--- config.mk ---
export PLATFORM = ihp-sg13g2
export DESIGN_NAME = add_accum16
export DESIGN_NICKNAME = d
export VERILOG_FILES = /design/src/rtl/add_accum16_pkg.sv /design/src/rtl/fulladd16.sv /design/src/rtl/add_accum16.sv
export SDC_FILE = /design/constraint.sdc
export NUM_CORES = 1
export LEC_CHECK = 0
export BUFFER_PORTS_ARGS = -buffer_cell sg13g2_buf_4
export CORE_ASPECT_RATIO = 0.8
export CORE_MARGIN = 20
export CORE_UTILIZATION = 50
export CTS_CLUSTER_DIAMETER = 30
export DETAILED_ROUTE_END_ITERATION = 8
export PLACE_DENSITY = 0.78
export SETUP_SLACK_MARGIN = 0.05
export SLEW_MARGIN = 20
export SYNTH_ARGS = -nofsm -noshare
export SYNTH_HDL_FRONTEND = slang
export SYNTH_SLANG_ARGS = --single-unit
--- constraint.sdc ---
create_clock -name i_clk -period 1.65 [get_ports i_clk]
set_input_delay 0.33 -clock i_clk [delete_from_list [all_inputs] [get_ports i_clk]]
set_output_delay 0.33 -clock i_clk [all_outputs]
set_load 0.02 [all_outputs]
--- src/rtl/add_accum16_pkg.sv ---
// Shared constants and state encoding for the add_accum16 frame summer.
package add_accum16_pkg;

  localparam int DATA_W = 16;

  localparam logic [DATA_W-1:0] SAT_VAL = 16'hFFFF;

  typedef enum logic [1:0] {
    ST_IDLE  = 2'd0,
    ST_ACCUM = 2'd1,
    ST_DONE  = 2'd2
  } state_t;

endpackage

--- src/rtl/fulladd16.sv ---
// 16-bit ripple-carry adder built from single-bit full-adder cells.
module fulladd16 (
  input  logic [15:0] a,
  input  logic [15:0] b,
  input  logic        c_in,
  output logic [15:0] sum,
  output logic        c_out
);

  logic [16:0] w_c;

  assign w_c[0] = c_in;

  // One full-adder cell per bit; carry ripples LSB to MSB.
  for (genvar g = 0; g < 16; g++) begin : g_bit
    assign sum[g]    = a[g] ^ b[g] ^ w_c[g];
    assign w_c[g+1]  = (a[g] & b[g]) | (w_c[g] & (a[g] ^ b[g]));
  end

  assign c_out = w_c[16];

endmodule

--- src/rtl/add_accum16.sv ---
// Framed multi-operand accumulator around one fulladd16.
// Optional build macro ADD_ACCUM16_SAT_EN: sum clamps to 16'hFFFF on overflow
// (default: 16-bit wrap-around).
module add_accum16
  import add_accum16_pkg::*;
#(
  parameter int CNT_W = 8
) (
  input  logic              i_clk,
  input  logic              i_rst,
  input  logic              i_clear,
  input  logic              i_in_valid,
  output logic              o_in_ready,
  input  logic [DATA_W-1:0] i_in_data,
  input  logic              i_in_last,
  output logic              o_out_valid,
  input  logic              i_out_ready,
  output logic [DATA_W-1:0] o_out_sum,
  output logic              o_out_carry,
  output logic [CNT_W-1:0]  o_out_count
);

  state_t              r_state;
  logic [DATA_W-1:0]   r_acc;
  logic                r_carry;
  logic [CNT_W-1:0]    r_count;

  logic [DATA_W-1:0]   w_sum;
  logic                w_c_out;
  logic [DATA_W-1:0]   w_acc_nxt;
  logic                w_beat;

  fulladd16 u_fulladd16 (
    .a     (r_acc),
    .b     (i_in_data),
    .c_in  (1'b0),
    .sum   (w_sum),
    .c_out (w_c_out)
  );

`ifdef ADD_ACCUM16_SAT_EN
  // Clamp on overflow; once at SAT_VAL any further add either carries again
  // or adds zero, so the value sticks for the rest of the frame.
  assign w_acc_nxt = w_c_out ? SAT_VAL : w_sum;
`else
  assign w_acc_nxt = w_sum;
`endif

  // Ready is pure state decode, so it never depends on i_in_valid.
  assign o_in_ready  = (r_state != ST_DONE);
  assign o_out_valid = (r_state == ST_DONE);
  assign o_out_sum   = r_acc;
  assign o_out_carry = r_carry;
  assign o_out_count = r_count;

  assign w_beat = i_in_valid && o_in_ready;

  // Frame FSM plus accumulator/carry/counter; clear wins over everything.
  always_ff @(posedge i_clk or posedge i_rst) begin
    if (i_rst) begin
      r_state <= ST_IDLE;
      r_acc   <= '0;
      r_carry <= 1'b0;
      r_count <= '0;
    end else if (i_clear) begin
      r_state <= ST_IDLE;
      r_acc   <= '0;
      r_carry <= 1'b0;
      r_count <= '0;
    end else begin
      case (r_state)
        ST_IDLE, ST_ACCUM: begin
          if (w_beat) begin
            r_acc   <= w_acc_nxt;
            r_carry <= r_carry | w_c_out;
            if (!(&r_count)) r_count <= r_count + CNT_W'(1);
            r_state <= i_in_last ? ST_DONE : ST_ACCUM;
          end
        end
        ST_DONE: begin
          if (i_out_ready) begin
            r_state <= ST_IDLE;
            r_acc   <= '0;
            r_carry <= 1'b0;
            r_count <= '0;
          end
        end
        default: r_state <= ST_IDLE;
      endcase
    end
  end

endmodule
--- ihp-sg13g2_excerpts/config.mk ---
# From ihp-sg13g2/config.mk (excerpt)
# The design's config.mk overrides what is set with ?=.
export DONT_USE_CELLS += \
sg13g2_lgcp_1 \
sg13g2_sighold \
sg13g2_slgcp_1 \
sg13g2_dfrbp_2
export MIN_ROUTING_LAYER    ?= Metal2
export MAX_ROUTING_LAYER    ?= Metal5
--- ihp-sg13g2_excerpts/tech.lef ---
# From ihp-sg13g2/lef/sg13g2_tech.lef (excerpt)
LAYER Metal1
  TYPE ROUTING ;
  DIRECTION HORIZONTAL ;
  PITCH 0.42 ;
  WIDTH 0.16 ;
END Metal1
LAYER Metal2
  TYPE ROUTING ;
  DIRECTION VERTICAL ;
  PITCH 0.48 ;
  WIDTH 0.20 ;
END Metal2
LAYER Metal3
  TYPE ROUTING ;
  DIRECTION HORIZONTAL ;
  PITCH 0.42 ;
  WIDTH 0.20 ;
END Metal3
LAYER Metal4
  TYPE ROUTING ;
  DIRECTION VERTICAL ;
  PITCH 0.48 ;
  WIDTH 0.20 ;
END Metal4
LAYER Metal5
  TYPE ROUTING ;
  DIRECTION HORIZONTAL ;
  PITCH 0.42 ;
  WIDTH 0.20 ;
END Metal5
# From ihp-sg13g2/lef/sg13g2_stdcell.lef (excerpt)
SITE CoreSite
  CLASS CORE ;
  SIZE 0.48 BY 3.78 ;
END CoreSite
--- ihp-sg13g2_excerpts/setRC.tcl ---
# From ihp-sg13g2/setRC.tcl (excerpt)
# kohm/um and pF/um, for estimates until the routed wires are extracted.
set_layer_rc -layer Metal2 -resistance 2.53519E-03 -capacitance 1.69121E-04
set_layer_rc -layer Metal3 -resistance 1.54329E-03 -capacitance 1.82832E-04
set_layer_rc -layer Metal4 -resistance 6.31424E-04 -capacitance 1.66454E-04
set_layer_rc -layer Metal5 -resistance 6.84051E-04 -capacitance 8.57431E-05
set_wire_rc -signal -resistance 2.07259E-03 -capacitance 1.73072E-04
set_wire_rc -clock -resistance 2.48603E-03 -capacitance 1.44812E-04
--- ihp-sg13g2_excerpts/cells.lib ---
/* Parts of the Liberty data used for synthesis and timing (excerpt, values as in the source).
   Cells: for some kinds of gate, the type with the most total area after synthesis of the first
   run. It also covers part of the worst setup path after synthesis of the first run. Some of that
   path's arcs have their delay table, with only the index points near the path's slews and loads.
   Of an arc's conditions, only those that set its delay on the path are kept. Everything else is
   left out. */
/* ihp-sg13g2/lib/sg13g2_stdcell_typ_1p20V_25C.lib */
library (sg13g2_stdcell_typ_1p20V_25C) {
  delay_model : table_lookup;
  capacitive_load_unit (1,pf);
  leakage_power_unit : "1pW";
  time_unit : "1ns";
  voltage_unit : "1V";
  nom_temperature : 25;
  nom_voltage : 1.2;
  operating_conditions (sg13g2_stdcell_typ_1p20V_25C) {
    process : 1;
    temperature : 25;
    voltage : 1.2;
  }
  lu_table_template (TIMING_DELAY_7x7ds1) {
    variable_1 : input_net_transition;
    variable_2 : total_output_net_capacitance;
  }
  cell (sg13g2_a21oi_2) {
    area : 14.5152;
    pin (Y) {
      direction : "output";
      function : "!((A1*A2)+B1)";
      timing () {
        related_pin : "B1";
        timing_sense : negative_unate;
        timing_type : combinational;
        when : "(A1 * !A2)";
        cell_fall (TIMING_DELAY_7x7ds1) {
          index_1 ("0.0186, 0.0966");
          index_2 ("0.001, 0.0468");
          values ( \
            "0.0200406, 0.0739098", \
            "0.0394624, 0.119988" \
          );
        }
      }
    }
    pin (A1) {
      direction : "input";
      capacitance : 0.00581304;
    }
    pin (A2) {
      direction : "input";
      capacitance : 0.00608028;
    }
    pin (B1) {
      direction : "input";
      capacitance : 0.00564011;
    }
  }
  cell (sg13g2_a22oi_1) {
    area : 10.8486;
    pin (Y) {
      direction : "output";
      function : "!((A1*A2)+(B1*B2))";
      timing () {
        related_pin : "A1";
        timing_sense : negative_unate;
        timing_type : combinational;
        when : "(A2 * B1)";
        cell_fall (TIMING_DELAY_7x7ds1) {
          index_1 ("0.0966, 0.174, 0.3294");
          index_2 ("0.001, 0.0234");
          values ( \
            "0.0760862, 0.181709", \
            "0.0964667, 0.219119", \
            "0.125164, 0.278817" \
          );
        }
      }
      timing () {
        related_pin : "A2";
        timing_sense : negative_unate;
        timing_type : combinational;
        when : "(A1 * B1)";
        cell_fall (TIMING_DELAY_7x7ds1) {
          index_1 ("0.0186, 0.0966");
          index_2 ("0.001, 0.0234, 0.039");
          values ( \
            "0.0483823, 0.143352, 0.207556", \
            "0.0785711, 0.180684, 0.24529" \
          );
        }
      }
    }
    pin (A1) {
      direction : "input";
      capacitance : 0.00310361;
    }
    pin (A2) {
      direction : "input";
      capacitance : 0.00309569;
    }
    pin (B1) {
      direction : "input";
      capacitance : 0.00303787;
    }
    pin (B2) {
      direction : "input";
      capacitance : 0.00301539;
    }
  }
  cell (sg13g2_and4_2) {
    area : 16.3296;
    pin (X) {
      direction : "output";
      function : "(A*B*C*D)";
      timing () {
        related_pin : "C";
        timing_sense : positive_unate;
        timing_type : combinational;
        cell_fall (TIMING_DELAY_7x7ds1) {
          index_1 ("0.0966, 0.174");
          index_2 ("0.001, 0.0468, 0.078");
          values ( \
            "0.126342, 0.194354, 0.230308", \
            "0.156907, 0.22674, 0.262706" \
          );
        }
      }
    }
    pin (A) {
      direction : "input";
      capacitance : 0.00237367;
    }
    pin (B) {
      direction : "input";
      capacitance : 0.00249258;
    }
    pin (C) {
      direction : "input";
      capacitance : 0.00249039;
    }
    pin (D) {
      direction : "input";
      capacitance : 0.0024971;
    }
  }
  cell (sg13g2_dfrbpq_1) {
    area : 48.9888;
    cell_leakage_power : 510.516;
    pin (Q) {
      direction : "output";
      function : "IQ";
    }
    pin (CLK) {
      direction : "input";
      capacitance : 0.00276968;
    }
    pin (D) {
      direction : "input";
      capacitance : 0.00141962;
    }
    pin (RESET_B) {
      direction : "input";
      capacitance : 0.00508666;
    }
    ff (IQ,IQN) {
      clear : "RESET_B'";
      clocked_on : "CLK";
      next_state : "D";
    }
  }
  cell (sg13g2_mux2_1) {
    area : 18.144;
    pin (X) {
      direction : "output";
      function : "(!S*A0)+(S*A1)";
      timing () {
        related_pin : "S";
        timing_sense : negative_unate;
        timing_type : combinational;
        when : "(A0 * !A1)";
        cell_rise (TIMING_DELAY_7x7ds1) {
          index_1 ("0.0186, 0.0966");
          index_2 ("0.001, 0.0234");
          values ( \
            "0.115562, 0.184804", \
            "0.148863, 0.218209" \
          );
        }
      }
    }
    pin (A0) {
      direction : "input";
      capacitance : 0.00278055;
    }
    pin (A1) {
      direction : "input";
      capacitance : 0.00288461;
    }
    pin (S) {
      direction : "input";
      capacitance : 0.00505031;
    }
  }
  cell (sg13g2_nand2_1) {
    area : 7.2576;
    pin (Y) {
      direction : "output";
      function : "!(A*B)";
      timing () {
        related_pin : "A";
        timing_sense : negative_unate;
        timing_type : combinational;
        cell_rise (TIMING_DELAY_7x7ds1) {
          index_1 ("0.0186, 0.0966");
          index_2 ("0.001, 0.0234");
          values ( \
            "0.022718, 0.0868603", \
            "0.0437056, 0.129513" \
          );
        }
      }
    }
    pin (A) {
      direction : "input";
      capacitance : 0.00288593;
    }
    pin (B) {
      direction : "input";
      capacitance : 0.00297812;
    }
  }
  cell (sg13g2_nor2_1) {
    area : 7.2576;
    cell_leakage_power : 82.9235;
    pin (Y) {
      direction : "output";
      function : "!(A+B)";
    }
    pin (A) {
      direction : "input";
      capacitance : 0.00304068;
    }
    pin (B) {
      direction : "input";
      capacitance : 0.00291906;
    }
  }
  cell (sg13g2_or4_2) {
    area : 16.3296;
    pin (X) {
      direction : "output";
      function : "(A+B+C+D)";
      timing () {
        related_pin : "A";
        timing_sense : positive_unate;
        timing_type : combinational;
        cell_fall (TIMING_DELAY_7x7ds1) {
          index_1 ("0.0186, 0.0966");
          index_2 ("0.001, 0.0468");
          values ( \
            "0.231704, 0.337034", \
            "0.257882, 0.363022" \
          );
        }
      }
    }
    pin (A) {
      direction : "input";
      capacitance : 0.00256792;
    }
    pin (B) {
      direction : "input";
      capacitance : 0.00249513;
    }
    pin (C) {
      direction : "input";
      capacitance : 0.0024635;
    }
    pin (D) {
      direction : "input";
      capacitance : 0.00237806;
    }
  }
  cell (sg13g2_xnor2_1) {
    area : 14.5152;
    cell_leakage_power : 194.767;
    pin (Y) {
      direction : "output";
      function : "!(A^B)";
    }
    pin (A) {
      direction : "input";
      capacitance : 0.00562179;
    }
    pin (B) {
      direction : "input";
      capacitance : 0.00508831;
    }
  }
}
The excerpt's cells in the synthesized netlist of the first run
cells by type
  cell type                      number  total area (um2)
  dfrbpq_1                       27      1322.7
  nor2_1                         40      290.3
  xnor2_1                        16      232.2
  nand2_1                        17      123.4
  mux2_1                         5       90.7
  a22oi_1                        8       86.8
  a21oi_2                        3       43.5
  and4_2                         2       32.7
  or4_2                          1       16.3
  types not in the excerpt (21)  136     1319.1
  all cells                      255     3557.7

Slew, load and delay along the worst setup path after synthesis of the first run
No wires, ideal clock.

start of the path
  path type = input to register
  arrival at the input port = 0.3300 ns

arcs
  cell type  arc      edge in and out  slew at the input (ns)  fanout  load capacitance (pF)  arc delay (ns)
  a22oi_1    A2 to Y  rise to fall     0.0000                  1       0.0030                 0.0493
  a221oi_1   B2 to Y  fall to rise     0.0672                  6       0.0206                 0.3014
  a22oi_1    A1 to Y  rise to fall     0.3228                  3       0.0078                 0.1701
  and4_2     C to X   fall to fall     0.1224                  5       0.0142                 0.1563
  or4_2      A to X   fall to fall     0.0413                  4       0.0116                 0.2637
  nand2_1    A to Y   fall to rise     0.0666                  3       0.0117                 0.0725
  a21oi_2    B1 to Y  rise to fall     0.0744                  1       0.0050                 0.0403
  mux2_1     S to X   fall to rise     0.0622                  1       0.0051                 0.1468
  mux2_1     S to X   rise to fall     0.0399                  1       0.0014                 0.1490

end of the path
  arrival time = 1.6794 ns
  data required time = 1.5281 ns
  setup slack = -0.1513 ns

==> qor.txt, run 1 <==
initial antenna violation count - 0
clock network power share - 0.145
transition at the pin with the smallest max-transition slack - 0.239 ns
nature of the critical path endpoint - register
aggregate global-route resource usage - 0.0678
Hold Crit Class - in2reg
Power, Total - 1.76 mW
Register-to-Register Setup Slack - 0.006 ns
Vias/cell - 6.05
total congestion overflow after global routing - 0
pins over their slew limit - 0
arrival time worst endpoint - 1.72 ns
Seq/Total Area, Yosys - 0.372
final period utilization - 0.996
unrepaired setup endpoints after global routing - true
data required time at the worst endpoint - 1.73 ns
post-synthesis area per instance - 14.0 um2
clock skew after layout - 0.00351 ns
internal power summed over all cells - 1.32 mW
CTS Hold Bufs - 0
CTS clk-pin slew, worst paths - 0.05 ns
headroom to the max-slew limit - 0.905
Post-DRT Antenna Nets - 0
worst min-delay path startpoint - i_clear
post-synthesis instance total - 255
timing-limited maximum frequency - 0.608 GHz
Synth cell types - 30
Worst Hold Path EP - r_state[1]
static leakage - 160 nW
H-tree depth - 2
part of the power in registers - 0.581
net count of the finished layout - 363
area delta synth->final - 29.6%
violation count after the first detailed-route iteration - 87
Critical Path Fanout Max - 5
Placement Rows - 19
well-tap cell count - 0
worst hold slack after final layout - 0.286 ns
vias in the first global route - 2024
clock insertion delay at the later pin of the skew report - 0.19 ns
routability cong. - 0.499
Final setup viols - 0
DP Wirelength - 6.04 mm
floorplan die area - 15500 um2
net switching fraction of the power - 0.252
Final Hold Vio Count - 0
switching power of the nets - 445 uW
number of cells traversed by the worst hold path - 2
Most used DFF post-synth - dfrbpq_1
CTS Root Buffer Type - buf_4
most common library cell in the layout ignoring fill and taps - buf_4
Critical R2R Capture - o_out_sum[15]
startpoint kind of the worst setup timing path - register
I/O Buffers - 48
critical path start-end classification - reg2reg
routed wirelength normalized by instance count - 22.4 um
Die H - 115 um
number of buffers created by CTS - 5
number of sinks on the clock net - 27
cell depth of the worst flop-to-flop path - 10
buffer depth of the longest clock path - 2
worst reg2reg startpoint - o_out_sum[2]
maximum vdd ir drop - 3.34 mV
remaining routing DRC violations - 0
Initial Utilization - 0.527
wire length of the first global-routing pass - 12.2 mm
Die X-Extent - 134 um
reported max-cap violation count - 0
antenna diode count - 0
placeable core region - 6760 um2
number of max-fanout violations in the final report - 0
synthesis warning total - 1
CTS tree - built
flop and latch count out of synthesis - 27
maximum number of pins on one net before global-route repair - 9
result of the run - completed
number of primary I/O pins - 49
final routed wirelength across all metal layers - 7.60 mm
Pre-Repair DR Iteration Count - 4
ratio of cells with drive above 1 in the final layout - 0.218
final worst path period need - 1.64 ns
power density of the placed cells - 382 nW/um2
Gate power share - 0.274
net count after synthesis - 277
total via count in the routed design - 2057
most frequent cells in the layout - buf_4, nor2_1, buf_1
post-synthesis instance area - 3560 um2
registers in the layout (all words and copies together) (netlist names):
name and count:
o_out_sum 16, o_out_carry 1, r_state 2, o_out_count 8
final cells by class:
| type | count | area (um2) |
|---|---|---|
| multi-input combinational | 207 | 2160 |
| inverter | 17 | 92.5 |
| timing repair buffer | 83 | 956 |
| sequential | 27 | 1330 |
| clock buffer | 5 | 72.6 |
| clock inverter | 1 | 5.44 |
| fill | 359 | 2150 |
worst max-delay path by stage:
stage / startpoint / end / slack [ns]
floorplan: i_in_data[2] / o_out_sum[14] / -0.12
global placement: i_in_data[2] / o_out_sum[11] / -0.14
detailed placement: i_in_data[2] / o_out_sum[11] / -0.21
CTS: o_out_sum[2] / o_out_sum[14] / 0.03
global route: o_out_sum[2] / o_out_sum[14] / -0.11
finish: o_out_sum[2] / o_out_sum[15] / 0.006
critical path, cell delays in order (launching register included):
cell and delay, ns:
dfrbpq_2 0.20, a22oi_1 0.11, a221oi_1 0.10, buf_2 0.11, a22oi_1 0.12, and4_2 0.24, or4_2 0.14, nand2_2 0.08
a221oi_1 0.16, nand3b_1 0.12, mux2_1 0.14
cells by family (layout without fill, tap and decap cells):
group | count (synthesis) | in the layout | share of synthesized area
xor+xnor | 24 | 24 | 0.0979
mux | 5 | 5 | 0.0255
buf+inv | 21 | 106 | 0.0342
compound gates | 45 | 45 | 0.135
flops | 27 | 27 | 0.372
simple gates | 133 | 133 | 0.336
power by group through the flow:
stage          clock [mW]  combinational [mW]  sequential [mW]
4_1_cts             0.264               0.474             1.02
6_report            0.255               0.484             1.02
3_5_place_dp            0               0.467             1.04
3_3_place_gp            0               0.458             1.03
2_1_floorplan           0               0.240             1.06
5_1_grt             0.286               0.528             1.03
metal layers:
layer,wire (um),track usage
Metal5,0,0
Metal2,4020,0.173
Metal4,262,0
Metal3,3320,0.106
synthesized netlist by cell type, types with 8 or more instances:
master     n  area share
o21ai_1   11       0.028
nand4_1    8       0.024
a21oi_1   14       0.036
inv_1     17       0.026
nor2_1    40       0.082
nand3_1   10       0.025
xnor2_1   16       0.065
dfrbpq_1  27        0.37
xor2_1     8       0.033
and2_1     9       0.023
nand2_1   17       0.035
a22oi_1    8       0.024
nor3_1    13       0.033
per-stage QoR:
stage	cells	cell area (um2)	util	worst slack (ns)	TNS (ns)
after detailed placement	328	4450	0.658	-0.214	-1.14
after CTS	337	4570	0.676	0.0340	0
final	340	4610	0.682	0.00610	0
after floorplan	255	3570	-	-0.115	-0.274
after global placement	328	4450	0.658	-0.140	-0.750
after global routing	340	4610	0.682	-0.106	-0.506
what timing repair did:
item / in CTS / in global routing
setup buffers: 3 / 3
pin swaps: 6 / 9
setup endpoints to repair: 7 / 10
gates resized for setup: 4 / 4
Power figures use the tool's default switching activity.
==> run 2: changes to the inputs <==
--- a/config.mk
+++ b/config.mk
@@ -8,7 +8,7 @@
 export BUFFER_PORTS_ARGS = -buffer_cell sg13g2_buf_4
 export CORE_ASPECT_RATIO = 0.8
 export CORE_MARGIN = 20
-export CORE_UTILIZATION = 50
+export CORE_UTILIZATION = 51
 export CTS_CLUSTER_DIAMETER = 30
 export DETAILED_ROUTE_END_ITERATION = 8
 export PLACE_DENSITY = 0.78
@@ -16,4 +16,5 @@
 export SLEW_MARGIN = 20
 export SYNTH_ARGS = -nofsm -noshare
 export SYNTH_HDL_FRONTEND = slang
+export SYNTH_HIERARCHICAL = 1
 export SYNTH_SLANG_ARGS = --single-unit
==> run 2 against run 1 <==
Net effect:
- the flow now finishes with violations (negative setup slack)
- final cell count increased by 14%
- fmax decreased by 6.3%
- register-to-register slack got worse by 0.11 ns
- clock skew about the same
- first-iteration DRC count increased by 16%
- critical path depth increased by 1
- critical path type unchanged
- largest cell class unchanged
- largest power group unchanged
==> qor.txt, run 2 <==
result of the run - finished with violations
failing checks - negative setup slack
remaining routing DRC violations - 0
critical path start-end classification - reg2reg
TNS Setup - -0.345 ns
cell depth of the worst flop-to-flop path - 11
headroom to the max-slew limit - 0.841
nature of the critical path endpoint - register
power density of the placed cells - 379 nW/um2
most frequent cells in the layout - buf_1, buf_4, inv_1
synth cell count leaders - inv_1, dfrbpq_1, a22oi_1, xnor2_1
floorplan die area - 16000 um2
Sequential Area - 1330 um2
Gate power share - 0.322
internal power summed over all cells - 1.40 mW
pins over their slew limit - 0
static leakage - 147 nW
cell with the most instances after synthesis - inv_1
aggregate global-route resource usage - 0.0702
timing-limited maximum frequency - 0.570 GHz
part of the power in registers - 0.547
Most used DFF post-synth - dfrbpq_1
top cells by area, synth - dfrbpq_1, xnor2_1, a22oi_1, o21ai_1, inv_1
Vias/cell - 5.78
Initial Utilization - 0.551
total via count in the routed design - 2243
Final Hold Vio Count - 0
clock network power share - 0.132
Die X-Extent - 136 um
Synth cell types - 33
worst hold slack after final layout - 0.289 ns
Critical R2R Capture - o_out_carry
violation count after the first detailed-route iteration - 101
CTS Root Buffer Type - buf_4
number of sinks on the clock net - 27
CTS tree - built
arrival time worst endpoint - 1.82 ns
net switching fraction of the power - 0.269
transition at the pin with the smallest max-transition slack - 0.400 ns
Pre-Repair DR Iteration Count - 4
Placement Rows - 19
placeable core region - 6890 um2
Worst Hold Path EP - o_out_carry
DP Wirelength - 6.55 mm
clock insertion delay at the later pin of the skew report - 0.20 ns
maximum vdd ir drop - 6.55 mV
setup slack of the critical path after layout - -0.104 ns
number of primary I/O pins - 49
post-synthesis instance total - 282
ratio of cells with drive above 1 in the final layout - 0.201
Final setup viols - 5
final worst path period need - 1.75 ns
Hold Crit Class - in2reg
net count of the finished layout - 411
post-synthesis instance area - 3800 um2
reported max-cap violation count - 0
Die H - 117 um
routed wirelength normalized by instance count - 21.2 um
total congestion overflow after global routing - 0
Post-DRT Antenna Nets - 0
number of cells traversed by the worst hold path - 2
final routed wirelength across all metal layers - 8.22 mm
startpoint kind of the worst setup timing path - register
Critical Path Fanout Max - 4
well-tap cell count - 0
area delta synth->final - 33.0%
post-synthesis cell type with the largest combined area - dfrbpq_1
flop and latch count out of synthesis - 27
H-tree depth - 2
Seq/Total Area, Yosys - 0.349
number of fill cells - 342
synthesis warning total - 4
maximum number of pins on one net before global-route repair - 9
number of max-fanout violations in the final report - 0
post-synthesis area per instance - 13.5 um2
share of Yosys cell area claimed by the top area cell type - 0.349
number of buffers created by CTS - 5
antenna diode count - 0
most common library cell in the layout ignoring fill and taps - buf_1
vias in the first global route - 2137
I/O Buffers - 48
worst min-delay path startpoint - i_clear
Largest register FFs - 16
wire length of the first global-routing pass - 13.1 mm
buffer depth of the longest clock path - 2
switching power of the nets - 516 uW
Register-to-Register Setup Slack - -0.10 ns
routability cong. - 0.520
clock skew after layout - 0.00308 ns
data required time at the worst endpoint - 1.71 ns
worst reg2reg startpoint - o_out_sum[4]
final period utilization - 1.06
multi-input combinational cell area - 2260 um2
unrepaired setup endpoints after global routing - true
initial antenna violation count - 0
CTS clk-pin slew, worst paths - 0.05 ns
## run 2: kinds of logic after synthesis
kind of cell / after synthesis / share of synthesized area
XOR/XNOR: 31 / 0.119
AO/OA/AOI/OAI: 71 / 0.197
other: 1 / 0.00191
buffers and inverters: 45 / 0.0712
flip-flops: 27 / 0.349
AND/OR/NAND/NOR: 107 / 0.263
## run 2: power groups by stage
| stage | Sequential (mW) | Clock (mW) | Combinational [mW] |
|---|---|---|---|
| after floorplan | 1.09 | 0 | 0.302 |
| after global placement | 1.06 | 0 | 0.565 |
| after detailed placement | 1.06 | 0 | 0.584 |
| after CTS | 1.05 | 0.264 | 0.590 |
| after global routing | 1.06 | 0.284 | 0.674 |
| final | 1.05 | 0.252 | 0.616 |
## run 2: how the worst max path moves through the flow
stage	startpoint	to	cells after the start
CTS	o_out_sum[4]	o_out_carry	11
global placement	i_in_data[4]	o_out_carry	12
finish	o_out_sum[4]	o_out_carry	11
floorplan	i_in_data[4]	o_out_carry	11
detailed placement	i_in_data[3]	o_out_carry	13
global route	o_out_sum[4]	o_out_sum[15]	13
## run 2: layer usage
layer	GRT usage	routed length, um
Metal2	0.175	4470
Metal3	0.112	3540
Metal4	0	222
Metal5	0	0
## run 2: cell type report
type                    count  share of cell area
multi-input cells         209               0.447
flip-flops and latches     27               0.263
repair buffers            108               0.232
inverters                  35              0.0381
clock buffers               5              0.0144
tie cells                   3             0.00431
clock inverters             1             0.00108
## run 2: metrics by stage
| step | util | worst slack [ns] | instance area, um2 | total power, mW | std cells |
|---|---|---|---|---|---|
| after global placement | 0.699 | -0.211 | 4820 | 1.62 | 373 |
| after detailed placement | 0.699 | -0.298 | 4820 | 1.64 | 373 |
| after floorplan | - | -0.0863 | 3830 | 1.39 | 284 |
| final | 0.732 | -0.104 | 5050 | 1.92 | 388 |
| after CTS | 0.714 | -0.0997 | 4920 | 1.90 | 381 |
| after global routing | 0.732 | -0.269 | 5050 | 2.01 | 388 |
## run 2: worst max-delay path, cell delays in order, from the launching register on
cell      delay (ns)
dfrbpq_2        0.21
a21oi_2         0.06
a221oi_1        0.14
o21ai_1         0.13
or2_2           0.16
a22oi_1         0.12
o21ai_1         0.12
a221oi_1        0.20
nor4_2          0.10
a221oi_1        0.16
nand3_1         0.10
a221oi_1        0.12
## run 2: repair_timing
action / CTS / global route
pin swaps: 7 / 21
endpoints found under the setup margin: 5 / 7
hold buffers: 0 / 0
cloned: 0 / 0
setup buffers: 2 / 8
gates resized for setup: 5 / 8
